### src/rtl/muldiv_pkg.sv
// Shared types and sizing for the multiply/divide unit.
package muldiv_pkg;

  localparam int MD_WIDTH = 32;
  localparam int MD_CNT_W = $clog2(MD_WIDTH);

  typedef enum logic [1:0] {
    OP_MULT  = 2'b00,
    OP_MULTU = 2'b01,
    OP_DIV   = 2'b10,
    OP_DIVU  = 2'b11
  } md_op_e;

  typedef enum logic {
    ST_IDLE = 1'b0,
    ST_BUSY = 1'b1
  } md_state_e;

endpackage

### src/rtl/cond_neg.sv
// Conditional two's-complement negator: q = en ? -d : d.
module cond_neg #(
  parameter int W = 32
) (
  input  logic         en,
  input  logic [W-1:0] d,
  output logic [W-1:0] q
);

  // Negate only when requested; width-generic so one cell serves operands and results.
  assign q = en ? (~d + W'(1)) : d;

endmodule

### src/rtl/muldiv_unit.sv
// Multi-cycle MULT/MULTU/DIV/DIVU unit with architectural HI/LO registers.
//
// state   | meaning
// --------+-------------------------------------------------------------
// ST_IDLE | waiting for start_i; MTHI/MTLO writes accepted
// ST_BUSY | one shift-add or restoring-divide step per cycle, Width steps
module muldiv_unit
  import muldiv_pkg::*;
#(
  parameter int Width = MD_WIDTH
) (
  input  logic             clk_i,
  input  logic             rst_ni,
  input  logic             start_i,
  input  logic [1:0]       op_i,
  input  logic [Width-1:0] a_i,
  input  logic [Width-1:0] b_i,
  input  logic             hi_we_i,
  input  logic             lo_we_i,
  input  logic [Width-1:0] wdata_i,
  input  logic             flush_i,
  output logic             busy_o,
  output logic             done_o,
  output logic [Width-1:0] hi_o,
  output logic [Width-1:0] lo_o
);

  localparam int CntW = $clog2(Width);

  md_state_e        state_q;
  logic [CntW-1:0]  cnt_q;
  logic             is_div_q;
  logic             neg_res_q;   // product / quotient sign
  logic             neg_rem_q;   // remainder sign (dividend sign)
  logic             div_zero_q;
  // multiply: multiplicand magnitude; divide: raw dividend for the /0 result
  logic [Width-1:0] opa_q;
  logic [Width-1:0] magb_q;
  // multiply: {partial high, multiplier/low product}; divide: {remainder, dividend/quotient}
  logic [Width-1:0] work_hi_q;
  logic [Width-1:0] work_lo_q;

  md_op_e           op_e;
  logic             op_is_div;
  logic             op_signed;
  logic             sign_a;
  logic             sign_b;
  logic [Width-1:0] mag_a;
  logic [Width-1:0] mag_b;

  logic [Width:0]     mul_sum;
  logic [2*Width-1:0] mul_nxt;
  logic [Width:0]     div_shift;
  logic [Width:0]     div_diff;
  logic               div_ge;
  logic [Width-1:0]   div_hi_nxt;
  logic [Width-1:0]   div_lo_nxt;
  logic [2*Width-1:0] prod_fix;
  logic [Width-1:0]   quo_fix;
  logic [Width-1:0]   rem_fix;
  logic               last_step;

  assign op_e      = md_op_e'(op_i);
  assign op_is_div = (op_e == OP_DIV) || (op_e == OP_DIVU);
  assign op_signed = (op_e == OP_MULT) || (op_e == OP_DIV);
  assign sign_a    = op_signed & a_i[Width-1];
  assign sign_b    = op_signed & b_i[Width-1];

  cond_neg #(.W(Width)) u_mag_a (.en(sign_a), .d(a_i), .q(mag_a));
  cond_neg #(.W(Width)) u_mag_b (.en(sign_b), .d(b_i), .q(mag_b));

  // Shift-add step: add multiplicand when the current multiplier bit is set, then shift right.
  always_comb begin
    mul_sum = {1'b0, work_hi_q} + {1'b0, (work_lo_q[0] ? opa_q : '0)};
    mul_nxt = {mul_sum, work_lo_q[Width-1:1]};
  end

  // Restoring divide step: shift in the next dividend bit, subtract when it fits.
  always_comb begin
    div_shift  = {work_hi_q, work_lo_q[Width-1]};
    div_diff   = div_shift - {1'b0, magb_q};
    div_ge     = ~div_diff[Width];
    div_hi_nxt = div_ge ? div_diff[Width-1:0] : div_shift[Width-1:0];
    div_lo_nxt = {work_lo_q[Width-2:0], div_ge};
  end

  cond_neg #(.W(2*Width)) u_fix_prod (.en(neg_res_q), .d(mul_nxt),    .q(prod_fix));
  cond_neg #(.W(Width))   u_fix_quo  (.en(neg_res_q), .d(div_lo_nxt), .q(quo_fix));
  cond_neg #(.W(Width))   u_fix_rem  (.en(neg_rem_q), .d(div_hi_nxt), .q(rem_fix));

  assign last_step = (cnt_q == CntW'(Width - 1));
  assign busy_o    = (state_q == ST_BUSY);

  // Sequencer, operand latch, iteration datapath and HI/LO architectural state.
  always_ff @(posedge clk_i or negedge rst_ni) begin
    if (!rst_ni) begin
      state_q    <= ST_IDLE;
      cnt_q      <= '0;
      is_div_q   <= 1'b0;
      neg_res_q  <= 1'b0;
      neg_rem_q  <= 1'b0;
      div_zero_q <= 1'b0;
      opa_q      <= '0;
      magb_q     <= '0;
      work_hi_q  <= '0;
      work_lo_q  <= '0;
      hi_o       <= '0;
      lo_o       <= '0;
      done_o     <= 1'b0;
    end else begin
      done_o <= 1'b0;
      case (state_q)
        ST_IDLE: begin
          if (hi_we_i) hi_o <= wdata_i;
          if (lo_we_i) lo_o <= wdata_i;
          if (start_i && !flush_i) begin
            state_q    <= ST_BUSY;
            cnt_q      <= '0;
            is_div_q   <= op_is_div;
            neg_res_q  <= sign_a ^ sign_b;
            neg_rem_q  <= sign_a;
            div_zero_q <= op_is_div && (b_i == '0);
            magb_q     <= mag_b;
            work_hi_q  <= '0;
            if (op_is_div) begin
              opa_q     <= a_i;
              work_lo_q <= mag_a;
            end else begin
              opa_q     <= mag_a;
              work_lo_q <= mag_b;
            end
          end
        end
        ST_BUSY: begin
          if (flush_i) begin
            state_q <= ST_IDLE;
            cnt_q   <= '0;
          end else begin
            cnt_q <= cnt_q + CntW'(1);
            if (is_div_q) begin
              work_hi_q <= div_hi_nxt;
              work_lo_q <= div_lo_nxt;
            end else begin
              work_hi_q <= mul_nxt[2*Width-1:Width];
              work_lo_q <= mul_nxt[Width-1:0];
            end
            if (last_step) begin
              state_q <= ST_IDLE;
              cnt_q   <= '0;
              done_o  <= 1'b1;
              if (!is_div_q) begin
                hi_o <= prod_fix[2*Width-1:Width];
                lo_o <= prod_fix[Width-1:0];
              end else if (div_zero_q) begin
                // Divide by zero: fixed result, no sign fix-up.
                hi_o <= opa_q;
                lo_o <= '1;
              end else begin
                hi_o <= rem_fix;
                lo_o <= quo_fix;
              end
            end
          end
        end
        default: state_q <= ST_IDLE;
      endcase
    end
  end

endmodule

### config.mk
export PLATFORM = ihp-sg13g2
export DESIGN_NAME = muldiv_unit
export DESIGN_NICKNAME = d
export VERILOG_FILES = /design/src/rtl/muldiv_pkg.sv /design/src/rtl/cond_neg.sv /design/src/rtl/muldiv_unit.sv
export SDC_FILE = /design/constraint.sdc
export NUM_CORES = 1
export LEC_CHECK = 0
export BUFFER_PORTS_ARGS = -buffer_cell sg13g2_buf_2
export CORE_MARGIN = 22
export CORE_UTILIZATION = 50
export CTS_CLUSTER_DIAMETER = 100
export DETAILED_ROUTE_END_ITERATION = 16
export PLACE_DENSITY = 0.78
export SYNTH_ARGS = -nofsm -noshare
export SYNTH_HDL_FRONTEND = slang
export SYNTH_HIERARCHICAL = 1
export SYNTH_SLANG_ARGS = --single-unit
### constraint.sdc
create_clock -name clk_i -period 5 [get_ports clk_i]
set_input_delay 0.25 -clock clk_i [delete_from_list [all_inputs] [get_ports clk_i]]
set_output_delay 0.25 -clock clk_i [all_outputs]
set_load 0.005 [all_outputs]
== Word level (Yosys, flattened, before mapping) ==
Cells that the tools add are included.

* Eq/ne operators: 8
* Reduce and logical (&&, ||, !) cells: 11
* Bitwise operators: 10
* Muxes and demuxes: 40
* Add/subtract/negate cells: 8

{| class="wikitable"
|+ Operators by type and width
! cell !! number
|-
| two-way mux 32 bit || 24
|-
| one-hot mux 32 bit (2 select lines) || 4
|-
| adder 32 x 1 -> 32 bit (second input constant) || 4
|-
| inverter 32 bit || 4
|-
| adder 64 x 1 -> 64 bit (second input constant) || 1
|-
| two-way mux 64 bit || 1
|-
| inverter 64 bit || 1
|-
| adder 32 x 32 -> 33 bit || 1
|-
| subtractor 33 x 32 -> 33 bit || 1
|-
| zero test 32 bit || 1
|-
| two-way mux 5 bit || 3
|-
| one-hot mux 5 bit (2 select lines) || 1
|-
| inequality test 2 bit (second input constant) || 4
|-
| two-way mux 1 bit || 6
|-
| AND reduction 3 bit || 2
|-
| adder 5 x 1 -> 5 bit (second input constant) || 1
|-
| == test 5 bit (second input constant) || 1
|-
| == test 2 bit (second input constant) || 2
|-
| AND reduction 2 bit || 2
|-
| AND 1 bit || 2
|-
| logical AND 1 bit || 2
|-
| zero test 2 bit || 1
|-
| logical OR 1 bit || 2
|-
| inequality test 2 x 1 -> 1 bit (second input constant) || 1
|-
| other kinds (4) || 5
|}

* Logic and storage cells: 90
* Bits in registers: 203
* Output and inout bits: 66
* Bits of input ports: 104

== Depth between registers and ports, before layout ==
Gate-level depths: netlist (run 1).

* Word-level depth: 10
* Mapped depth: 35
* Gate-level depth less buffers: 27

== Cells and area by module ==
Netlist (run 1), hierarchy kept.

{| class="wikitable"
|+ Modules (own cells, without submodules)
! module !! times used !! cells each !! sequential area each (um^2) !! area an instance (um^2)
|-
| muldiv_unit || 1 || 2,193 || 9,944.7 || 28,945.2
|-
| cond_neg (u_fix_quo ...) || 4 || 97 || 0.0 || 1,088.6
|-
| cond_neg (u_fix_prod) || 1 || 206 || 0.0 || 2,233.5
|}

== Worst setup path after synthesis (run 1) ==
No wires, ideal clock.

* Path type: reg-to-reg
* Start point: register work_hi_q[1]
* End point: register hi_o[22]
* Path slack: 0.981 ns
* Data arrival time: 3.896 ns
* Cell stages (with the launch flop): 34
* Clock period less this slack: 4.019 ns
* Cell sequence: dfrbpq_1 -> buf_16 -> nor2b_2 -> a221oi_1 -> a221oi_1 -> o21ai_1 -> a221oi_1 -> buf_2 -> a21o_1 -> a22oi_1 -> buf_4 -> a221oi_1 -> or3_1 -> buf_4 -> nand3_1 -> buf_4 -> a221oi_1 -> nor3_2 -> xnor2_1 -> buf_8 -> inv_8 -> buf_8 -> and3_1 -> or2_1 -> or4_2 -> nor4_2 -> nand3_1 -> o21ai_1 -> xnor2_1 -> nor2b_1 -> a21oi_1 -> a21oi_1 -> a21oi_1 -> a21oi_1

* Word-level cells in the longest chain between the ends: 10
* Elaborated cells on any way between the ends: 14

{| class="wikitable"
|+ RTL lines
! what !! line !! RTL
|-
| start: declaration || muldiv_unit.sv:40 || <nowiki>logic [Width-1:0] work_hi_q;</nowiki>
|-
| start signal: assignment || muldiv_unit.sv:141 || <nowiki>work_hi_q <= div_hi_nxt;</nowiki>
|-
| start signal: assignment || muldiv_unit.sv:144 || <nowiki>work_hi_q <= mul_nxt[2*Width-1:Width];</nowiki>
|-
| subtractor 33 x 32 -> 33 bit || muldiv_unit.sv:81 || <nowiki>div_diff = div_shift - {1'b0, magb_q};</nowiki>
|-
| two-way mux 32 bit || muldiv_unit.sv:83 || <nowiki>div_hi_nxt = div_ge ? div_diff[Width-1:0] : div_shift[Width-1:0];</nowiki>
|-
| named net div_hi_nxt[9] || muldiv_unit.sv:56 || <nowiki>logic [Width-1:0] div_hi_nxt;</nowiki>
|-
| inverter 32 bit || cond_neg.sv:11 || <nowiki>assign q = en ? (~d + W'(1)) : d;</nowiki>
|-
| adder 32 x 1 -> 32 bit || cond_neg.sv:11 ||
|-
| two-way mux 32 bit || cond_neg.sv:11 ||
|-
| named net rem_fix[22] || muldiv_unit.sv:60 || <nowiki>logic [Width-1:0] rem_fix;</nowiki>
|-
| two-way mux 32 bit || muldiv_unit.sv:154 || <nowiki>end else if (div_zero_q) begin</nowiki>
|-
| two-way mux 32 bit || muldiv_unit.sv:151 || <nowiki>if (!is_div_q) begin</nowiki>
|-
| two-way mux 32 bit || muldiv_unit.sv:147 || <nowiki>if (last_step) begin</nowiki>
|-
| two-way mux 32 bit || muldiv_unit.sv:135 || <nowiki>if (flush_i) begin</nowiki>
|-
| one-hot mux 32 bit (2 select lines) || muldiv_unit.sv:112 || <nowiki>case (state_q)</nowiki>
|-
| end signal: assignment || muldiv_unit.sv:114 || <nowiki>if (hi_we_i) hi_o <= wdata_i;</nowiki>
|-
| end signal: assignment || muldiv_unit.sv:152 || <nowiki>hi_o <= prod_fix[2*Width-1:Width];</nowiki>
|-
| end signal: assignment || muldiv_unit.sv:156 || <nowiki>hi_o <= opa_q;</nowiki>
|-
| end: declaration || muldiv_unit.sv:24 || <nowiki>output logic [Width-1:0] hi_o,</nowiki>
|}

The timed path passes the listed nets, and every way through them passes these cells. The select of a mux whose other input is x is not followed.
A chain may end at the register's enable or synchronous reset.

== Worst setup path in the final report (run 1) ==
* Start point: register work_hi_q[1]
* End point: register hi_o[25]

Same word-level chain as after synthesis.

==> impl_metrics.csv, run 1 <==
group,metric,value,unit
worst_setup_path,start_kind,"flip-flop",
logic_synthesis,avgSynthCellArea,12.8,µm²
clock_network,cts_sinks,203,
worst_setup_path,r2r_cells,34,
logic_synthesis,yosysWarnings,8,
worst_setup_path,cp.depth,34,
logic_synthesis,synth_mux_area_frac,0.0465,
cells_and_area,syn2layout_area_growth,7.48,%
logic_synthesis,synth_comb_area_leader,"simple AND/OR/NAND/NOR gates",
power,power_density,240,mW/mm²
clock_network,tritoncts,"done",
worst_setup_path,critPathSlowestCell,"dfrbpq_1",
logic_synthesis,ys_ff_latch,203,
die,die_w,311,µm
timing,fanout_violations,0,
worst_setup_path,crit_path_max_fanout,8,
die,fp-row-count,70,
cells_and_area,diodes,0,
grt,grt_use_total,0.122,
clock_network,root_buffer,"buf_8",
clock_network,path_clk_slew,30,ps
detailed_routing,first_pass_iters,5,
run,maxCapViolations,0,
logic_synthesis,syn_nets,2891,
logic_synthesis,synth_compound_area_frac,0.196,
logic_synthesis,ys_seq_area_frac,0.280,
timing,finalCritPeriodShare,0.956,
timing,tns,0,ps
clock_network,postCtsHoldBufs,0,
detailed_routing,wl_per_cell,31.0,µm
worst_setup_path,crit_path_frequent_cell,"a221oi_1",
outcome,outcome,"completed",
min_path,whs_path_depth,2,
logic_synthesis,netlist_top_cells_area,"dfrbpq_1 28%, xnor2_1 12%, o21ai_1 8.3%",
cells_and_area,final_cells,3007,
grt,grt_pass1_wl,140000,µm
logic_synthesis,synth_xor_area_frac,0.127,
timing,fin_worst_skew,15.3,ps
logic_synthesis,synth_top_area_share,0.280,
placed_design,portBuffers,169,
worst_setup_path,max_stage_delay,260,ps
detailed_routing,drc,0,
placed_design,postPlaceCellArea,0.0367,mm²
timing,hold_violations,0,
die,nWellTaps,0,
cells_and_area,num-nets-final,3107,
cells_and_area,utilization,0.542,
die,die_h,311,µm
logic_synthesis,syn_inst,2787,
grt,grt-ovfl-total,0,
timing,setup_violations,0,
timing,period_minus_slack,4780,ps
worst_setup_path,crit_buf_inv,9,
timing,slew_headroom,0.776,
clock_network,cts_buffers,32,
clock_network,htree_levels,2,
logic_synthesis,synth_simple_gate_area_share,0.268,
die,io_pins,170,
worst_setup_path,worstSetupPathType,"reg2reg",
placed_design,gp_congestion,0.559,
timing,tightest_slew,561,ps
timing,drv_slew,0,
power,leakage,2210,nW
placed_design,place.detailed.hpwl,77400,µm
logic_synthesis,yosysTopAreaCell,"dfrbpq_1",
placed_design,dp_cells,2959,
timing,max_clock_freq,209,MHz
logic_synthesis,syn_area,0.0355,mm²
die,core-area,0.0705,mm²
detailed_routing,drt_wl_total,93200,µm
min_path,hold_path.class,"in2reg",
logic_synthesis,yosys.cell_types.count,42,
die,start_util,0.504,
worst_setup_path,critPathArrivalTime,4970,ps
die,die_area,0.0965,mm²
logic_synthesis,synth_flop_cell,"dfrbpq_1",
clock_network,cts_buffer_depth,3,
timing,fin_hold_ws,103,ps
clock_network,clk_latency,320,ps
cells_and_area,drive_gt1_frac,0.0925,
worst_setup_path,required,5190,ps
detailed_routing,final_antenna_net_count,0,
detailed_routing,via_per_inst,6.95,
worst_setup_path,critical-path-top-delay-family,"compound AO/OA/AOI/OAI gates",
detailed_routing,drtIter0Drc,1677,
grt,grt_max_degree,9,
detailed_routing,vias,20900,
worst_setup_path,worst_setup_path_end_kind,"flip-flop",
grt,grt_pass1_vias,19400,
power,peakVddDrop,6210,µV
grt,antenna_found_initial,0,
cells_and_area,final_area,0.0382,mm²
## final cells by class
cell class	count	area, µm²
multi-input cells	2217	22600
flip-flops and latches	203	9940
clock buffers	34	1410
clock inverters	4	32.7
inverters	90	510
repair buffers	459	3660
fillers	4072	32300
## power by group
| group | switching (mW) | internal (mW) |
|---|---|---|
| logic | 2.71 | 1.88 |
| registers | 0.382 | 2.78 |
| clock network | 0.516 | 0.901 |
| total | 3.61 | 5.56 |
## synthesized netlist by cell type, types with 15 or more instances
| library cell | n |
|---|---|
| inv_1 | 85 |
| nor4_1 | 31 |
| nor2b_1 | 86 |
| nand2b_1 | 50 |
| nand3_1 | 45 |
| o21ai_1 | 327 |
| nor2_2 | 15 |
| nand4_1 | 19 |
| dfrbpq_1 | 203 |
| buf_2 | 31 |
| nor3_1 | 31 |
| and2_1 | 69 |
| nor2_1 | 257 |
| nand2_1 | 286 |
| xnor2_1 | 282 |
| or2_1 | 105 |
| xor2_1 | 28 |
| a21oi_1 | 301 |
| mux2_1 | 91 |
| buf_4 | 21 |
| a22oi_1 | 47 |
| a21o_1 | 24 |
| buf_1 | 214 |
| a221oi_1 | 27 |
## metrics by stage
step | setup WS [ps] | power (mW)
6_report | 219 | 9.18
5_1_grt | -41.2 | 9.68
4_1_cts | 51.3 | 9.04
3_5_place_dp | 65.1 | 7.61
3_3_place_gp | 276 | 7.48
2_1_floorplan | 981 | 6.52
## kinds of logic after synthesis
| logic type | count (synthesis) |
|---|---|
| flip-flops | 203 |
| AND/OR/NAND/NOR | 1087 |
| buffers and inverters | 367 |
| XOR/XNOR | 310 |
| multiplexers | 91 |
| AO/OA/AOI/OAI | 729 |
## placed cells by master, fill, tap and decap left out, types with 47 or more instances in the layout
cell type / netlist / routed
o21ai_1: 327 / 327
nand2_1: 286 / 285
nand2b_1: 50 / 50
buf_1: 214 / 284
or2_1: 105 / 105
inv_1: 85 / 85
and2_1: 69 / 69
a21oi_1: 301 / 301
nor2_1: 257 / 257
a22oi_1: 47 / 47
mux2_1: 91 / 91
buf_2: 31 / 174
nor2b_1: 86 / 86
xnor2_1: 282 / 282
dfrbpq_1: 203 / 203
## layer usage
| metal | track usage | routed length, µm | up-vias | share of wire |
|---|---|---|---|---|
| Metal5 | 0 | 77 | - | 0.00083 |
| Metal4 | 0.0164 | 9650 | 17 | 0.10 |
| Metal3 | 0.177 | 38300 | 1179 | 0.41 |
| Metal2 | 0.311 | 45200 | 9756 | 0.48 |
| Metal1 | - | - | 9941 | - |
## final timing paths
| kind | start | endpoint | slack, ps |
|---|---|---|---|
| max | work_hi_q[1] | hi_o[25] | 220 |
| min | flush_i | cnt_q[0] | 100 |
| max in group asynchronous | rst_ni | lo_o[19] | 3240 |
| max reg2reg | work_hi_q[1] | hi_o[25] | 220 |
| min reg2reg | cnt_q[3] | cnt_q[3] | 300 |
| min in group asynchronous | rst_ni | magb_q[9] | 160 |
## registers in the layout, summed over array words and instances (netlist names)
register    count
busy_o          1
cnt_q           5
div_zero_q      1
done_o          1
hi_o           32
is_div_q        1
lo_o           32
magb_q         32
neg_rem_q       1
neg_res_q       1
opa_q          32
work_hi_q      32
work_lo_q      32
## timing repair
| item | 4_1_cts | 5_1_grt |
|---|---|---|
| setup buffers | 0 | 10 |
| gates resized for setup | 0 | 3 |
| setup endpoints to repair | 0 | 40 |
Note: power is estimated with default switching activity, not from simulation.
==> inputs of run 2 (changes only) <==
--- a/config.mk
+++ b/config.mk
@@ -8,6 +8,7 @@
 export BUFFER_PORTS_ARGS = -buffer_cell sg13g2_buf_2
 export CORE_MARGIN = 22
 export CORE_UTILIZATION = 50
+export CTS_BUF_LIST = sg13g2_buf_16
 export CTS_CLUSTER_DIAMETER = 100
 export DETAILED_ROUTE_END_ITERATION = 16
 export PLACE_DENSITY = 0.78
==> impl_metrics.csv, run 2 (same netlist as run 1, synthesis figures left out) <==
group,metric,value,unit
clock_network,tritoncts,"done",
worst_setup_path,start_kind,"flip-flop",
power,leakage,2210,nW
cells_and_area,diodes,0,
power,peakVddDrop,6190,µV
grt,grt_max_degree,9,
timing,fin_hold_ws,154,ps
clock_network,path_clk_slew,20,ps
worst_setup_path,r2r_slack,250,ps
clock_network,cts_buffers,32,
die,core-area,0.0705,mm²
placed_design,gp_congestion,0.559,
cells_and_area,drive_gt1_frac,0.0925,
worst_setup_path,required,5130,ps
worst_setup_path,crit_path_max_fanout,8,
placed_design,portBuffers,169,
outcome,outcome,"completed",
cells_and_area,syn2layout_area_growth,7.75,%
worst_setup_path,worst_setup_path_end_kind,"flip-flop",
clock_network,cts_sinks,203,
timing,tightest_slew,582,ps
die,start_util,0.504,
worst_setup_path,startpoint,"work_hi_q[1]",
min_path,hold_path.class,"in2reg",
cells_and_area,final_common_cell,"o21ai_1",
grt,grt_pass1_vias,19400,
grt,grt_use_total,0.122,
detailed_routing,first_pass_iters,5,
run,maxCapViolations,0,
worst_setup_path,max_stage_delay,260,ps
clock_network,clk_latency,260,ps
clock_network,cts_buffer_depth,3,
worst_setup_path,critical-path-top-delay-family,"compound AO/OA/AOI/OAI gates",
clock_network,root_buffer,"buf_16",
worst_setup_path,critPathSlowestCell,"dfrbpq_1",
detailed_routing,wl_per_cell,31.0,µm
die,die_area,0.0965,mm²
worst_setup_path,crit_path_frequent_cell,"a221oi_1",
placed_design,place.detailed.hpwl,77400,µm
timing,finalCritPeriodShare,0.949,
detailed_routing,final_antenna_net_count,0,
timing,period_minus_slack,4750,ps
timing,fin_ws,255,ps
timing,fanout_violations,0,
worst_setup_path,crit_buf_inv,9,
grt,grt_pass1_wl,140000,µm
cells_and_area,utilization,0.543,
die,fp-row-count,70,
timing,setup_violations,0,
power,total_power,9.25,mW
timing,hold_violations,0,
worst_setup_path,critPathArrivalTime,4880,ps
detailed_routing,vias,20900,
cells_and_area,final_cell_mix,"327 x o21ai_1, 301 x a21oi_1, 285 x nand2_1, 284 x buf_1, 282 x xnor2_1",
timing,fin_worst_skew,9.12,ps
timing,max_clock_freq,211,MHz
cells_and_area,fillers,4064,
grt,antenna_found_initial,0,
die,die_w,311,µm
worst_setup_path,worstSetupPathType,"reg2reg",
clock_network,postCtsHoldBufs,0,
worst_setup_path,r2r_start,"work_hi_q[1]",
timing,slew_headroom,0.768,
die,nWellTaps,0,
die,die_h,311,µm
die,io_pins,170,
cells_and_area,num-nets-final,3107,
grt,grt-ovfl-total,0,
timing,tns,0,ps
detailed_routing,drt_wl_total,93200,µm
detailed_routing,via_per_inst,6.94,
timing,drv_slew,0,
clock_network,htree_levels,2,
min_path,hold_start,"flush_i",
detailed_routing,drtIter0Drc,1559,
placed_design,pre_cts_ws,65.1,ps
detailed_routing,drc,0,
power,power_density,242,mW/mm²
==> run 2: changes by cell type in the layout (fill, tap and decap cells not counted) <==
cell / delta
buf_8: -6
buf_16: +5
inv_4: +1
==> run 2: layout make-up <==
type                            count  area, µm²  share of cell area
Timing Repair Buffer              459       3660              0.0957
Clock buffer                       33       1500              0.0391
Inverter                           90        510              0.0133
Clock inverter                      5       43.5             0.00114
Sequential cell                   203       9940               0.260
Multi-Input combinational cell   2217      22600               0.591
==> run 2: path summary, 6_finish.rpt <==
path,endpoint,depth (start not counted)
max in group asynchronous,lo_o[19],8
min in group asynchronous,magb_q[9],1
max reg2reg,hi_o[25],34
min,cnt_q[0],2
max,hi_o[25],34
min reg2reg,cnt_q[3],2
==> run 2: power by group <==
part | switching, mW | internal [mW]
Combinational | 2.71 | 1.88
Sequential | 0.382 | 2.78
Clock | 0.526 | 0.967
Total | 3.62 | 5.63
==> run 2: timing repair <==
item,in CTS,in global routing
hold endpoints to repair,0,0
gates resized for setup,0,3
setup buffers,0,10
setup endpoints to repair,0,39
==> run 2: routing by layer <==
| metal | vias up | wire length, µm | GRT usage |
|---|---|---|---|
| Metal1 | 9940 | - | - |
| Metal2 | 9723 | 45000 | 0.310 |
| Metal3 | 1173 | 38100 | 0.177 |
| Metal4 | 22 | 9940 | 0.0180 |
| Metal5 | - | 166 | 0 |
==> run 2: metrics by stage <==
step | instances | area [µm²]
after floorplan | 2787 | 35500
after global placement | 2959 | 36700
after detailed placement | 2959 | 36700
after CTS | 2997 | 38200
after global routing | 3007 | 38300
final | 3007 | 38300
==> run 2: worst reg2reg max path, delay by kind of cell, from the launching register on <==
kind	cells	stage delay [ps]
flops	1	260
buf+inv	9	1150
xor+xnor	3	360
compound gates	13	1610
simple gates	9	1260
==> inputs of run 3 (changes only) <==
--- a/config.mk
+++ b/config.mk
@@ -12,6 +12,7 @@
 export CTS_CLUSTER_DIAMETER = 100
 export DETAILED_ROUTE_END_ITERATION = 16
 export PLACE_DENSITY = 0.78
+export SETUP_SLACK_MARGIN = 0.4
 export SYNTH_ARGS = -nofsm -noshare
 export SYNTH_HDL_FRONTEND = slang
 export SYNTH_HIERARCHICAL = 1
==> impl_metrics.csv, run 3 (same netlist as run 1, synthesis figures left out) <==
group,metric,value,unit
worst_setup_path,worstSetupPathType,"reg2reg",
grt,grt_pass1_vias,19400,
worst_setup_path,required,5100,ps
grt,grt_pass1_wl,140000,µm
grt,antenna_found_initial,0,
worst_setup_path,r2r_cells,43,
placed_design,place.detailed.hpwl,77400,µm
worst_setup_path,worst_setup_path_end_kind,"flip-flop",
power,leakage,2170,nW
placed_design,portBuffers,169,
clock_network,root_buffer,"buf_16",
die,nWellTaps,0,
clock_network,postCtsHoldBufs,0,
cells_and_area,syn2layout_area_growth,10.5,%
clock_network,cts_buffers,32,
min_path,hold_path.class,"in2reg",
placed_design,gp_congestion,0.559,
power,power_density,248,mW/mm²
timing,fanout_violations,0,
cells_and_area,final_cell_mix,"372 x buf_1, 327 x o21ai_1, 283 x nand2_1, 282 x xnor2_1, 277 x a21oi_1",
die,die_area,0.0965,mm²
cells_and_area,final_common_cell,"buf_1",
die,fp-row-count,70,
die,core-area,0.0705,mm²
worst_setup_path,crit_path_frequent_cell,"buf_1",
detailed_routing,drc,0,
die,die_h,311,µm
detailed_routing,drt_wl_total,96300,µm
timing,tightest_slew,621,ps
grt,grt_use_total,0.122,
detailed_routing,first_pass_iters,8,
timing,slew_headroom,0.752,
timing,finalCritPeriodShare,0.933,
timing,max_clock_freq,214,MHz
timing,rsz0062_at_grt,"true",
clock_network,htree_levels,2,
die,io_pins,170,
clock_network,clk_latency,260,ps
timing,period_minus_slack,4670,ps
timing,fin_worst_skew,8.43,ps
grt,grt_max_degree,9,
detailed_routing,vias,21500,
die,die_w,311,µm
placed_design,postPlaceCellArea,0.0367,mm²
cells_and_area,num-nets-final,3204,
detailed_routing,via_per_inst,6.93,
worst_setup_path,critPathSlowestCell,"a221oi_1",
outcome,outcome,"completed",
timing,drv_slew,0,
power,peakVddDrop,6190,µV
timing,hold_violations,0,
worst_setup_path,max_stage_delay,220,ps
worst_setup_path,crit_path_max_fanout,8,
timing,setup_violations,0,
worst_setup_path,critPathArrivalTime,4770,ps
cells_and_area,diodes,0,
detailed_routing,wl_per_cell,31.0,µm
cells_and_area,fillers,3976,
clock_network,tritoncts,"done",
run,maxCapViolations,0,
timing,tns,0,ps
detailed_routing,final_antenna_net_count,0,
worst_setup_path,start_kind,"flip-flop",
die,start_util,0.504,
cells_and_area,final_area,0.0393,mm²
cells_and_area,drive_gt1_frac,0.110,
clock_network,cts_buffer_depth,3,
clock_network,path_clk_slew,20,ps
clock_network,cts_sinks,203,
grt,grt-ovfl-total,0,
min_path,whs_path_depth,2,
detailed_routing,drtIter0Drc,1911,
## run 3: cell count changes in the layout (fill, tap and decap cells not counted), moves of 6 or more
cell      before  now
dfrbpq_1     203  193
dfrbpq_2       0   10
inv_1         85   79
nor2b_1       86   77
a21oi_2        3   27
nor2b_2        2   11
buf_1        284  372
a21oi_1      301  277
## run 3: metrics by stage
stage	hold slack, ps	power [mW]	instances	util	setup slack, ps
final	154	9.73	3104	0.557	334
after global routing	108	10.2	3104	0.557	4.04
after CTS	102	9.14	3003	0.543	423
after detailed placement	294	7.61	2959	0.520	65.1
after global placement	285	7.48	2959	0.520	276
after floorplan	272	6.52	2787	-	981
## run 3: per-layer routing
metal	up-vias	routed length, µm	GRT usage
Metal4	32	11500	0.0180
Metal3	1401	38400	0.178
Metal2	9963	46000	0.310
Metal1	10100	-	-
Metal5	-	355	0
## run 3: final timing paths
check	start	end	slack, ps
setup reg to reg	magb_q[0]	work_hi_q[2]	330
setup / recovery	magb_q[0]	work_hi_q[2]	330
min in group asynchronous	rst_ni	magb_q[9]	220
hold / removal	flush_i	cnt_q[0]	150
hold reg to reg	cnt_q[3]	cnt_q[3]	300
max in group asynchronous	rst_ni	lo_o[19]	3190
## run 3: final cells by class
cell class              instances  area (µm²)  area share
multi-input cells            2217       22800       0.581
clock inverters                 5        43.5     0.00111
clock buffers                  33        1500      0.0381
repair buffers                556        4430       0.113
flip-flops and latches        203        9960       0.254
inverters                      90         524      0.0134
## run 3: repair_timing
action                                  4_1_cts  5_1_grt
setup buffers                                 6      101
endpoints found under the setup margin       38       48
resized for setup                             1       68
pin swaps                                     4       56
## run 3: report_power, final
part	total (mW)	internal (mW)	switching (mW)
registers	3.17	2.79	0.380
logic	5.06	2.14	2.92
clock network	1.50	0.967	0.528
total	9.73	5.89	3.83
## run 3: worst max-delay path: cells and delay by family (launching register included)
kind	cells	cell delay, ps
flops	1	180
compound gates	8	1220
buf+inv	27	2260
xor+xnor	2	270
simple gates	6	620
